`config.mk`:
```
export PLATFORM = ihp-sg13g2
export DESIGN_NAME = result_drain_flat
export DESIGN_NICKNAME = d
export VERILOG_FILES = /design/src/rtl/result_drain_if.sv /design/src/rtl/result_drain.sv /design/src/flat_wrapper.sv
export SDC_FILE = /design/constraint.sdc
export NUM_CORES = 1
export LEC_CHECK = 0
export BUFFER_PORTS_ARGS = -buffer_cell sg13g2_buf_2
export CAP_MARGIN = 20
export CORE_UTILIZATION = 56
export DETAILED_ROUTE_END_ITERATION = 12
export PLACE_DENSITY = 0.88
export SYNTH_ARGS = -nofsm -noshare
export SYNTH_HDL_FRONTEND = slang
export SYNTH_SLANG_ARGS = --single-unit
export TNS_END_PERCENT = 30
```
`constraint.sdc`:
```
create_clock -name clk -period 2.7 [get_ports clk]
set_clock_uncertainty 0.15 [all_clocks]
set_input_delay 0.54 -clock clk [delete_from_list [all_inputs] [get_ports clk]]
set_output_delay 0.54 -clock clk [all_outputs]
set_load 0.02 [all_outputs]
```
`src/rtl/result_drain_if.sv`:
```
// Handshake bundle for result_drain: datapath write port, drain start, stream output and status.
interface result_drain_if #(
   parameter int unsigned WIDTH  = 8,
   parameter int unsigned ADDR_W = 2
);
   logic              wr_en;
   logic [ADDR_W-1:0] wr_addr;
   logic [WIDTH-1:0]  wr_data;
   logic              start;
   logic [WIDTH-1:0]  out_data;
   logic              out_valid;
   logic              out_ready;
   logic              out_last;
   logic              busy;
   logic              done;
   logic              wr_drop;

   modport master (
      output wr_en, wr_addr, wr_data, start, out_ready,
      input  out_data, out_valid, out_last, busy, done, wr_drop
   );

   modport slave (
      input  wr_en, wr_addr, wr_data, start, out_ready,
      output out_data, out_valid, out_last, busy, done, wr_drop
   );
endinterface

```
`src/rtl/result_drain.sv`:
```
// Result buffer that streams entries 0..DEPTH-1 over valid/ready on a start request.
// Define RESULT_DRAIN_CHECKSUM_EN to append a mod-2^WIDTH sum beat after the last entry.
module result_drain #(
   parameter int unsigned DEPTH  = 4,
   parameter int unsigned WIDTH  = 8,
   parameter int unsigned ADDR_W = 2
) (
   input logic           clk,
   input logic           reset,
   result_drain_if.slave bus
);
   localparam int unsigned PTR_W = ADDR_W + 1;
`ifdef RESULT_DRAIN_CHECKSUM_EN
   localparam logic [PTR_W-1:0] LAST_BEAT = PTR_W'(DEPTH);
`else
   localparam logic [PTR_W-1:0] LAST_BEAT = PTR_W'(DEPTH - 1);
`endif

   localparam logic [1:0] S_IDLE = 2'd0;
   localparam logic [1:0] S_SEND = 2'd1;
   localparam logic [1:0] S_DONE = 2'd2;

   logic [WIDTH-1:0] r_mem [DEPTH];
   logic [1:0]       r_state;
   logic [PTR_W-1:0] r_ptr;
   logic [WIDTH-1:0] r_out_data;
   logic             r_out_valid;
   logic             r_out_last;
   logic             r_busy;
   logic             r_done;
   logic             r_wr_drop;

   logic [1:0]       w_state_nxt;
   logic [PTR_W-1:0] w_ptr_nxt;
   logic [PTR_W-1:0] w_ptr_inc;
   logic [WIDTH-1:0] w_data_nxt;
   logic             w_valid_nxt;
   logic             w_last_nxt;
   logic             w_drop_nxt;
   logic             w_xfer;
   logic             w_mem_wr;

`ifdef RESULT_DRAIN_CHECKSUM_EN
   logic [WIDTH-1:0] r_sum;
   logic [WIDTH-1:0] w_sum_nxt;
`endif

   assign w_xfer    = r_out_valid && bus.out_ready;
   assign w_mem_wr  = bus.wr_en && !r_busy;
   assign w_ptr_inc = r_ptr + PTR_W'(1);

   always_comb begin
      w_state_nxt = r_state;
      w_ptr_nxt   = r_ptr;
      w_data_nxt  = r_out_data;
      w_valid_nxt = r_out_valid;
      w_last_nxt  = r_out_last;
      w_drop_nxt  = r_wr_drop;
`ifdef RESULT_DRAIN_CHECKSUM_EN
      w_sum_nxt   = r_sum;
`endif
      case (r_state)
         S_IDLE: begin
            if (bus.start) begin
               w_state_nxt = S_SEND;
               w_ptr_nxt   = '0;
               w_valid_nxt = 1'b1;
               w_last_nxt  = (LAST_BEAT == '0);
               w_drop_nxt  = 1'b0;
               // A same-cycle write to entry 0 must be visible in the first beat.
               w_data_nxt  = (bus.wr_en && (bus.wr_addr == '0)) ? bus.wr_data : r_mem[0];
`ifdef RESULT_DRAIN_CHECKSUM_EN
               w_sum_nxt   = '0;
`endif
            end
         end
         S_SEND: begin
            if (bus.wr_en) begin
               w_drop_nxt = 1'b1;
            end
            if (w_xfer) begin
               if (r_out_last) begin
                  w_state_nxt = S_DONE;
                  w_valid_nxt = 1'b0;
                  w_last_nxt  = 1'b0;
               end else begin
                  w_ptr_nxt  = w_ptr_inc;
                  w_last_nxt = (w_ptr_inc == LAST_BEAT);
`ifdef RESULT_DRAIN_CHECKSUM_EN
                  w_sum_nxt  = r_sum + r_out_data;
                  w_data_nxt = (w_ptr_inc == PTR_W'(DEPTH)) ? w_sum_nxt
                                                            : r_mem[w_ptr_inc[ADDR_W-1:0]];
`else
                  w_data_nxt = r_mem[w_ptr_inc[ADDR_W-1:0]];
`endif
               end
            end
         end
         S_DONE:  w_state_nxt = S_IDLE;
         default: w_state_nxt = S_IDLE;
      endcase
   end

   always_ff @(posedge clk) begin
      if (reset) begin
         r_state     <= S_IDLE;
         r_ptr       <= '0;
         r_out_data  <= '0;
         r_out_valid <= 1'b0;
         r_out_last  <= 1'b0;
         r_busy      <= 1'b0;
         r_done      <= 1'b0;
         r_wr_drop   <= 1'b0;
      end else begin
         r_state     <= w_state_nxt;
         r_ptr       <= w_ptr_nxt;
         r_out_data  <= w_data_nxt;
         r_out_valid <= w_valid_nxt;
         r_out_last  <= w_last_nxt;
         r_busy      <= (w_state_nxt == S_SEND);
         r_done      <= (w_state_nxt == S_DONE);
         r_wr_drop   <= w_drop_nxt;
      end
   end

`ifdef RESULT_DRAIN_CHECKSUM_EN
   always_ff @(posedge clk) begin
      if (reset) begin
         r_sum <= '0;
      end else begin
         r_sum <= w_sum_nxt;
      end
   end
`endif

   always_ff @(posedge clk) begin
      if (reset) begin
         for (int i = 0; i < DEPTH; i++) begin
            r_mem[i] <= '0;
         end
      end else if (w_mem_wr) begin
         r_mem[bus.wr_addr] <= bus.wr_data;
      end
   end

   assign bus.out_data  = r_out_data;
   assign bus.out_valid = r_out_valid;
   assign bus.out_last  = r_out_last;
   assign bus.busy      = r_busy;
   assign bus.done      = r_done;
   assign bus.wr_drop   = r_wr_drop;
endmodule
```
`src/flat_wrapper.sv`:
```
// flat-port wrapper written by rule: the top's interface ports become plain ports
module result_drain_flat 
#(
   parameter int unsigned DEPTH  = 4,
   parameter int unsigned WIDTH  = 8,
   parameter int unsigned ADDR_W = 2
)
  (clk, reset, bus_wr_en, bus_wr_addr, bus_wr_data, bus_start, bus_out_ready, bus_out_data, bus_out_valid, bus_out_last, bus_busy, bus_done, bus_wr_drop);
  result_drain_if #(.WIDTH(WIDTH), .ADDR_W(ADDR_W)) bus_i ();
  input logic clk;
  input logic reset;
  input wire logic [$bits(bus_i.wr_en)-1:0] bus_wr_en;
  input wire logic [$bits(bus_i.wr_addr)-1:0] bus_wr_addr;
  input wire logic [$bits(bus_i.wr_data)-1:0] bus_wr_data;
  input wire logic [$bits(bus_i.start)-1:0] bus_start;
  input wire logic [$bits(bus_i.out_ready)-1:0] bus_out_ready;
  output wire logic [$bits(bus_i.out_data)-1:0] bus_out_data;
  output wire logic [$bits(bus_i.out_valid)-1:0] bus_out_valid;
  output wire logic [$bits(bus_i.out_last)-1:0] bus_out_last;
  output wire logic [$bits(bus_i.busy)-1:0] bus_busy;
  output wire logic [$bits(bus_i.done)-1:0] bus_done;
  output wire logic [$bits(bus_i.wr_drop)-1:0] bus_wr_drop;
  assign bus_i.wr_en = bus_wr_en;
  assign bus_i.wr_addr = bus_wr_addr;
  assign bus_i.wr_data = bus_wr_data;
  assign bus_i.start = bus_start;
  assign bus_i.out_ready = bus_out_ready;
  assign bus_out_data = bus_i.out_data;
  assign bus_out_valid = bus_i.out_valid;
  assign bus_out_last = bus_i.out_last;
  assign bus_busy = bus_i.busy;
  assign bus_done = bus_i.done;
  assign bus_wr_drop = bus_i.wr_drop;
  result_drain #(.DEPTH(DEPTH), .WIDTH(WIDTH), .ADDR_W(ADDR_W)) u_core (.clk(clk), .reset(reset), .bus(bus_i));
endmodule
```
==> results of run 1 <==
## layout make-up
cell class	instances	share of cell area
repair buffers	54	0.0794
multi-input cells	213	0.398
clock buffers	9	0.0235
tie cells	48	0.0627
flip-flops and latches	48	0.424
inverters	13	0.0127
## power groups by stage
stage	Clock, mW	Sequential [mW]	Combinational [mW]
2_1_floorplan	0	1.02	0.0898
3_3_place_gp	0	1.01	0.128
3_5_place_dp	0	1.01	0.131
4_1_cts	0.277	1.00	0.131
5_1_grt	0.306	1.00	0.147
6_report	0.272	1.00	0.132
## cell usage in the layout, fill, tap and decap left out, drive strengths merged
cell type,Yosys,layout
nand3b,2,2
a221oi,9,9
nor4,10,10
nand4,1,1
o21ai,44,44
dfrbpq,48,48
nor3,16,16
a21oi,9,9
tiehi,1,48
or3,1,1
nor2,9,9
a22oi,8,8
and2,2,2
nand2b,31,31
nand3,3,3
inv,13,13
nand2,28,28
or4,8,8
buf,22,63
mux2,16,16
nor2b,16,16
## cell families (layout without fill, tap and decap cells)
kind of cell / Yosys count / in the layout / share of synthesized area
other: 1 / 48 / 0.00148
and+or+nand+nor: 127 / 127 / 0.248
DFF: 48 / 48 / 0.479
muxes: 16 / 16 / 0.0592
buffers and inverters: 35 / 76 / 0.0684
AOI/OAI and AO/OA: 70 / 70 / 0.143
## worst max-delay path by stage
| stage | from | endpoint | cells past startpoint |
|---|---|---|---|
| after floorplan | bus_wr_addr[1] | u_core.r_mem[0][6] | 6 |
| after global placement | reset | u_core.r_mem[3][2] | 6 |
| after detailed placement | bus_wr_addr[0] | u_core.r_mem[1][1] | 7 |
| after CTS | u_core.bus.done | bus_done | 2 |
| after global routing | u_core.bus.busy | u_core.r_mem[1][4] | 7 |
| final | u_core.bus.done | bus_done | 2 |
## sequential cells by signal (all words and copies together) (netlist names)
signal	flops
u_core.bus.out_valid	1
u_core.bus.out_data	8
u_core.r_mem	32
u_core.r_ptr	3
u_core.bus.done	1
u_core.bus.busy	1
u_core.bus.wr_drop	1
u_core.bus.out_last	1
## per-layer routing
layer	wire, um	share of wire
Metal2	4600	0.51
Metal3	3960	0.44
Metal4	369	0.041
Metal5	14	0.0016
## per-stage QoR
| step | area (um^2) | utilization | cells | power, mW |
|---|---|---|---|---|
| final | 5550 | 0.657 | 385 | 1.41 |
| after global routing | 5550 | 0.657 | 385 | 1.46 |
| after CTS | 5550 | 0.657 | 385 | 1.41 |
| after detailed placement | 5420 | 0.642 | 376 | 1.14 |
| after global placement | 5420 | 0.642 | 376 | 1.14 |
| after floorplan | 5250 | - | 344 | 1.11 |
## worst reg2reg max path, stage delays in order (launching register included)
cell,delay [ns]
dfrbpq_1,0.21
buf_1,0.15
buf_1,0.17
nand2b_1,0.16
nor3_2,0.16
buf_1,0.19
nand2_1,0.11
o21ai_1,0.06
==> impl_metrics.toml, run 1 <==
[placement]
io_buffers = 27
place_hpwl_um = 6840
dp_slack_ns = 0.997
place.gp.congestion = 0.460

[clock_tree]
cts_hold_buf = 0
ctsRootBufferMaster = "buf_4"
cts_buffer_depth = 2
numCtsBuffers = 9
cts_setup_buffers = 0
clk_pin_slew_ns = 0.05
insertion_delay_ns = 0.24
htreeDepth = 3
clock_sinks = 48
cts_tree = "done"
ctsResizeCount = 0

[grt]
antenna_found_initial = 0
grt_usage = 0.0803
globalRoutemetal2Util = 0.202
first_global_vias = 2364
use_metal3 = 0.125
metal4_usage = 0.00375
grt_busiest_layer = "Metal2"
grt_max_degree = 9
gr-total-overflow = 0
grt_pass1_wl_um = 14700

[cells_and_area]
n_antenna_cell = 0
nets = 402
ff_latch_area_um2 = 2350
area_delta_synth_final_pct = 13.2
drive_above_1_share = 0.119
multi_input_area_um2 = 2210
fillers = 449

[synth]
syn_area_per_cell_um2 = 16.5
post-synth-top-area-cell = "dfrbpq_1"
yosysTopAreaCellShare = 0.479
ys_types = 30
synth_warnings = 1
synth_seq_area_share = 0.479
yosys_register_bits = 48
yosys-top-cells-area = "dfrbpq_1 (48%), o21ai_1 (8.1%), mux2_1 (5.9%)"
syn_inst = 297
synth_flop_cell = "dfrbpq_1"
synthTopCellsByCount = "dfrbpq_1 (48), o21ai_1 (44), nand2b_1 (30)"
yosysMostFrequentCell = "dfrbpq_1"
syn_area_um2 = 4900

[sta]
grt_setup_unrepaired = "false"
max_freq_ghz = 0.661
setup_violations = 0
min_period_ns = 1.51
drv_fanout = 0
max_slew_margin = 0.858
slew_viol_final = 0
fin_ws_ns = 1.19
final.period_utilization = 0.560
hold_viol_final = 0
hold_ws_ns = 0.156
tightest_slew_ns = 0.357
fin_tns_setup_ns = 0

[critical_path]
cp_max_fo = 8
rr_endpoint = "u_core.r_mem[1][4]"
end_kind = "output pin"
path_buf_inv = 2
crit_chain = "buf_1 -> buf_2"
cp_top_family = "buffers and inverters"
worstPathArrival_ns = 0.82
crit_type = "reg2out"
worstRegToRegCells = 7
cp.required_ns = 2.01
r2r_slack_ns = 1.20
max_stage_delay_ns = 0.27
critPathLaunchType = "flip-flop"
r2r_start = "u_core.bus.busy"
critPathSlowestCell = "dfrbpq_1"

[pwr]
ir_drop_mv = 4.71
swShare = 0.168
p_clk_frac = 0.193
p_seq_frac = 0.712
p_per_area_nw_per_um2 = 253
p_int_mw = 1.17
p_leak_nw = 199
power_frac_comb = 0.094
switching_power_mw = 0.236

[min_path]
hold_path_depth = 2
hp-class = "reg2reg"
min_to = "u_core.r_mem[2][2]"
hp-start = "u_core.r_mem[2][2]"

[run]
maxCapViolCount = 0

[floorplan]
die_y_um = 129
die_area_um2 = 16500
die_w_um = 129
coreArea_um2 = 8450
start_util = 0.581
fp-row-count = 24
io-pin-count = 28
n_tap_cell = 0

[outcome]
status = "completed"

[detailed_routing]
ant_nets = 0
drc = 0
wirelength_um = 8950
post_drt_wl_per_cell_um = 23.2
drtIter0Drc = 148
dr.pass1.iters = 4
viasPerCell = 5.99
vias = 2307
No activity file was read; power rests on OpenSTA's default activity.
==> run 2: changes to the inputs <==
==> constraint.sdc (replaced) <==
create_clock -name clk -period 1.4 [get_ports clk]
set_clock_uncertainty 0.15 [all_clocks]
set_input_delay 0.28 -clock clk [delete_from_list [all_inputs] [get_ports clk]]
set_output_delay 0.28 -clock clk [all_outputs]
set_load 0.02 [all_outputs]
==> impl_metrics.toml, run 2 (synthesis results as in run 1) <==
[floorplan]
n_tap_cell = 0
die_y_um = 129
coreArea_um2 = 8450
io-pin-count = 28
fp-row-count = 24
die_w_um = 129
die_area_um2 = 16500
start_util = 0.581

[min_path]
hp-class = "in2reg"

[clock_tree]
ctsRootBufferMaster = "buf_4"
numCtsBuffers = 9
clock_sinks = 48
cts_buffer_depth = 2
cts_hold_buf = 0
ctsResizeCount = 0
insertion_delay_ns = 0.24
htreeDepth = 3
cts_setup_buffers = 0
clk_pin_slew_ns = 0.05
cts_tree = "done"

[detailed_routing]
vias = 2399
viasPerCell = 6.10
dr.pass1.iters = 4
wirelength_um = 9580
drc = 0
drtIter0Drc = 231
post_drt_wl_per_cell_um = 24.4
ant_nets = 0

[placement]
io_buffers = 27
place_hpwl_um = 7400
place.gp.congestion = 0.495

[cells_and_area]
utilization = 0.669
regMostFlops = "u_core.r_mem"
nets = 410
area_delta_synth_final_pct = 15.2
fillers = 433
mostFrequentLayoutCells = "dfrbpq_1 (48), tiehi (48), o21ai_1 (44)"
largest_reg_flops = 32
n_antenna_cell = 0
drive_above_1_share = 0.130

[grt]
metal4_usage = 0.00260
grt_pass1_wl_um = 15300
grt_max_degree = 9
gr-total-overflow = 0
grt_busiest_layer = "Metal2"
grt_usage = 0.0846
antenna_found_initial = 0
globalRoutemetal2Util = 0.218
first_global_vias = 2426
use_metal3 = 0.129

[critical_path]
end_kind = "flip-flop"
r2r_slack_ns = 0.1
cp_max_fo = 8
crit_type = "reg2reg"
worstPathArrival_ns = 1.26
cp.required_ns = 1.35
critPathLaunchType = "flip-flop"

[sta]
slew_viol_final = 0
setup_violations = 0
tightest_slew_ns = 0.346
hold_viol_final = 0
max_freq_ghz = 0.767
final.period_utilization = 0.932
min_period_ns = 1.30
fin_tns_setup_ns = 0
grt_setup_unrepaired = "false"
drv_fanout = 0
max_slew_margin = 0.862

[pwr]
p_clk_frac = 0.191
p_per_area_nw_per_um2 = 482
switching_power_mw = 0.458
swShare = 0.168
p_seq_frac = 0.710
power_frac_comb = 0.099
p_leak_nw = 197
ir_drop_mv = 3.21
p_int_mw = 2.26

[outcome]
status = "completed"

[run]
maxCapViolCount = 0
==> run 2: layout make-up <==
type / count / area (um^2) / area share
repair buffers: 62 / 537 / 0.0951
inverters: 13 / 70.8 / 0.0125
flip-flops and latches: 48 / 2350 / 0.416
multi-input cells: 213 / 2210 / 0.391
tie cells: 48 / 348 / 0.0617
clock buffers: 9 / 131 / 0.0231
==> run 2: per-stage QoR <==
stage / power (mW) / hold WS (ns) / setup slack (ns) / std cells / area, um^2
global placement: 2.21 / 0.139 / 0.112 / 384 / 5520
finish: 2.72 / 0.0897 / 0.0958 / 393 / 5650
CTS: 2.73 / 0.0846 / 0.105 / 393 / 5650
detailed placement: 2.22 / 0.145 / 0.0824 / 384 / 5520
global route: 2.82 / 0.0661 / 0.0207 / 393 / 5650
floorplan: 2.13 / 0.127 / 0.196 / 344 / 5250
==> run 2: worst paths after layout <==
| path | startpoint | to | cells past startpoint |
|---|---|---|---|
| worst max-delay path | u_core.bus.busy | u_core.bus.out_data[2] | 5 |
| worst min-delay path | bus_wr_data[6] | u_core.r_mem[0][6] | 3 |
| worst max register to register | u_core.bus.busy | u_core.bus.out_data[2] | 5 |
| worst min register to register | u_core.r_mem[1][6] | u_core.r_mem[1][6] | 2 |
==> run 2: metal layers <==
layer	vias up	wire length, um	share of wire
Metal1	1225	-	-
Metal2	1063	4970	0.52
Metal3	104	4140	0.43
Metal4	7	449	0.047
Metal5	-	19	0.0020
==> run 2: power groups by stage <==
stage	Sequential [mW]	Combinational (mW)	Clock [mW]
5_1_grt	1.93	0.295	0.588
3_3_place_gp	1.95	0.257	0
3_5_place_dp	1.96	0.264	0
2_1_floorplan	1.96	0.173	0
4_1_cts	1.93	0.265	0.536
6_report	1.93	0.269	0.521
==> run 2: critical path, stage by stage, from the launching register on <==
cell and delay (ns):
dfrbpq_1 0.23, buf_2 0.15, buf_1 0.17, a221oi_1 0.12
or4_1 0.24, o21ai_1 0.10
==> run 3: changes to the inputs <==
--- a/config.mk
+++ b/config.mk
@@ -5,11 +5,12 @@
 export SDC_FILE = /design/constraint.sdc
 export NUM_CORES = 1
 export LEC_CHECK = 0
+export ABC_AREA = 1
 export BUFFER_PORTS_ARGS = -buffer_cell sg13g2_buf_2
 export CAP_MARGIN = 20
 export CORE_UTILIZATION = 56
 export DETAILED_ROUTE_END_ITERATION = 12
-export PLACE_DENSITY = 0.88
+export PLACE_DENSITY = 0.89
 export SYNTH_ARGS = -nofsm -noshare
 export SYNTH_HDL_FRONTEND = slang
 export SYNTH_SLANG_ARGS = --single-unit
==> impl_metrics.toml, run 3 <==
[detailed_routing]
ant_nets = 0
wirelength_um = 8790
drtIter0Drc = 113
viasPerCell = 5.50
dr.pass1.iters = 4
drc = 0
post_drt_wl_per_cell_um = 21.9
vias = 2209

[synth]
ys_types = 21
yosys_register_bits = 48
post-synth-top-area-cell = "dfrbpq_1"
synth_warnings = 1
syn_area_um2 = 4570
syn_inst = 308
syn_area_per_cell_um2 = 14.8
synthTopCellsByCount = "nand2_1 (77), dfrbpq_1 (48), nand3_1 (40)"
yosys-top-cells-area = "dfrbpq_1 (51%), nand2_1 (12%), nand3_1 (7.9%)"
yosysTopAreaCellShare = 0.515
synth_seq_area_share = 0.515
yosysMostFrequentCell = "nand2_1"
synth_flop_cell = "dfrbpq_1"

[pwr]
p_leak_nw = 174
p_per_area_nw_per_um2 = 512
ir_drop_mv = 5.07

[placement]
io_buffers = 27
place_hpwl_um = 6890
dpl_cell_area_um2 = 5210
dp_slack_ns = 0.0745
place.gp.congestion = 0.467
dpl.cell_count = 393

[critical_path]
cp_max_fo = 8
crit_type = "reg2reg"
critPathSlowestCell = "dfrbpq_1"
end_kind = "flip-flop"
critPathLaunchType = "flip-flop"
cp.required_ns = 1.35
cp_top_family = "buffers and inverters"
path_buf_inv = 3
worstPathArrival_ns = 1.19
max_stage_delay_ns = 0.21
crit_chain = "inv_1 -> nand2_2 -> buf_1 -> buf_1 -> a21oi_1 -> nand2_1 -> nand3_1 -> a21oi_1"

[clock_tree]
insertion_delay_ns = 0.23
clk_pin_slew_ns = 0.05
clock_sinks = 48
ctsRootBufferMaster = "buf_4"
htreeDepth = 3
cts_tree = "done"
cts_setup_buffers = 0
cts_buffer_depth = 2
ctsResizeCount = 0
cts_hold_buf = 0
numCtsBuffers = 9

[min_path]
hp-class = "in2reg"

[grt]
first_global_vias = 2237
grt_max_degree = 9
grt_usage = 0.0819
grt_pass1_wl_um = 14200
gr-total-overflow = 0
antenna_found_initial = 0

[cells_and_area]
design_area_um2 = 5340
n_antenna_cell = 0
largest_reg_flops = 32
layoutNonFillerInstCount = 402
nets = 419
drive_above_1_share = 0.139
utilization = 0.684
mostFrequentLayoutCells = "nand2_1 (77), dfrbpq_1 (48), tiehi (48)"
mostFrequentLayoutCell = "nand2_1"
area_delta_synth_final_pct = 16.8
regMostFlops = "u_core.r_mem"

[outcome]
status = "completed"

[floorplan]
io-pin-count = 28
fp-row-count = 23
start_util = 0.585
n_tap_cell = 0
die_y_um = 125
die_area_um2 = 15700
coreArea_um2 = 7800
die_w_um = 125

[sta]
max_slew_margin = 0.913
fin_tns_setup_ns = 0
hold_viol_final = 0
grt_setup_unrepaired = "false"
final.period_utilization = 0.886
setup_violations = 0
slew_viol_final = 0
tightest_slew_ns = 0.219
drv_fanout = 0
max_freq_ghz = 0.806
min_period_ns = 1.24
fin_ws_ns = 0.159

[run]
maxCapViolCount = 0
[run 3: cell count changes in the layout (fill, tap and decap cells not counted), moves of 8 or more]
cell	change
nand2_1	+51
nand3_1	+37
nand2b_1	-30
inv_1	+16
a21oi_1	+14
o21ai_1	-14
nor3_1	-13
a221oi_1	-9
buf_1	-9
mux2_1	-9
a22oi_1	-8
or4_1	-8
[run 3: path summary, 6_finish.rpt]
kind                           start                endpoint  slack [ns]  cells after the start
setup reg to reg     u_core.bus.done  u_core.bus.out_data[0]        0.16                      8
setup / recovery     u_core.bus.done  u_core.bus.out_data[0]        0.16                      8
hold reg to reg   u_core.r_mem[2][4]      u_core.r_mem[2][4]        0.14                      2
hold / removal        bus_wr_data[7]      u_core.r_mem[3][7]         0.1                      3
[run 3: power breakdown]
group	internal [mW]	total, mW	switching (mW)
registers	1.92	1.95	0.0242
clock network	0.236	0.521	0.284
logic	0.0918	0.266	0.175
total	2.25	2.73	0.483
[run 3: area by class of cell]
type,count,area (um^2)
tie,48,348
clock buffer,9,131
timing repair buffer,50,430
sequential,48,2350
inverter,33,191
fill,395,2470
multi-input combinational,214,1890
[run 3: cell families after synthesis]
group / count (synthesis) / synth area share
simple gates: 155 / 0.282
compound gates: 52 / 0.103
flops: 48 / 0.515
buf+inv: 45 / 0.0707
mux: 7 / 0.0278
other cells: 1 / 0.00159
[run 3: metal layers]
layer   global-route usage  up-vias  part of all wire  routed length [um]
Metal1                   -     1183                 -                   -
Metal2               0.212      924              0.52                4600
Metal3               0.117       93              0.38                3330
Metal4              0.0131        9             0.087                 766
Metal5                   0        -            0.0097                  85
[run 3: metrics by stage]
step                      hold slack (ns)  power [mW]
after floorplan                     0.118        2.14
after global placement              0.131        2.22
after detailed placement            0.134        2.23
after CTS                          0.0888        2.75
after global routing               0.0781        2.84
final                              0.0986        2.73
[run 3: tightest hold or removal path, delay by kind of cell]
kind	cells	cell delay (ns)
buffers and inverters	1	0.08
and+or+nand+nor	1	0.05
AOI/OAI and AO/OA	1	0.04
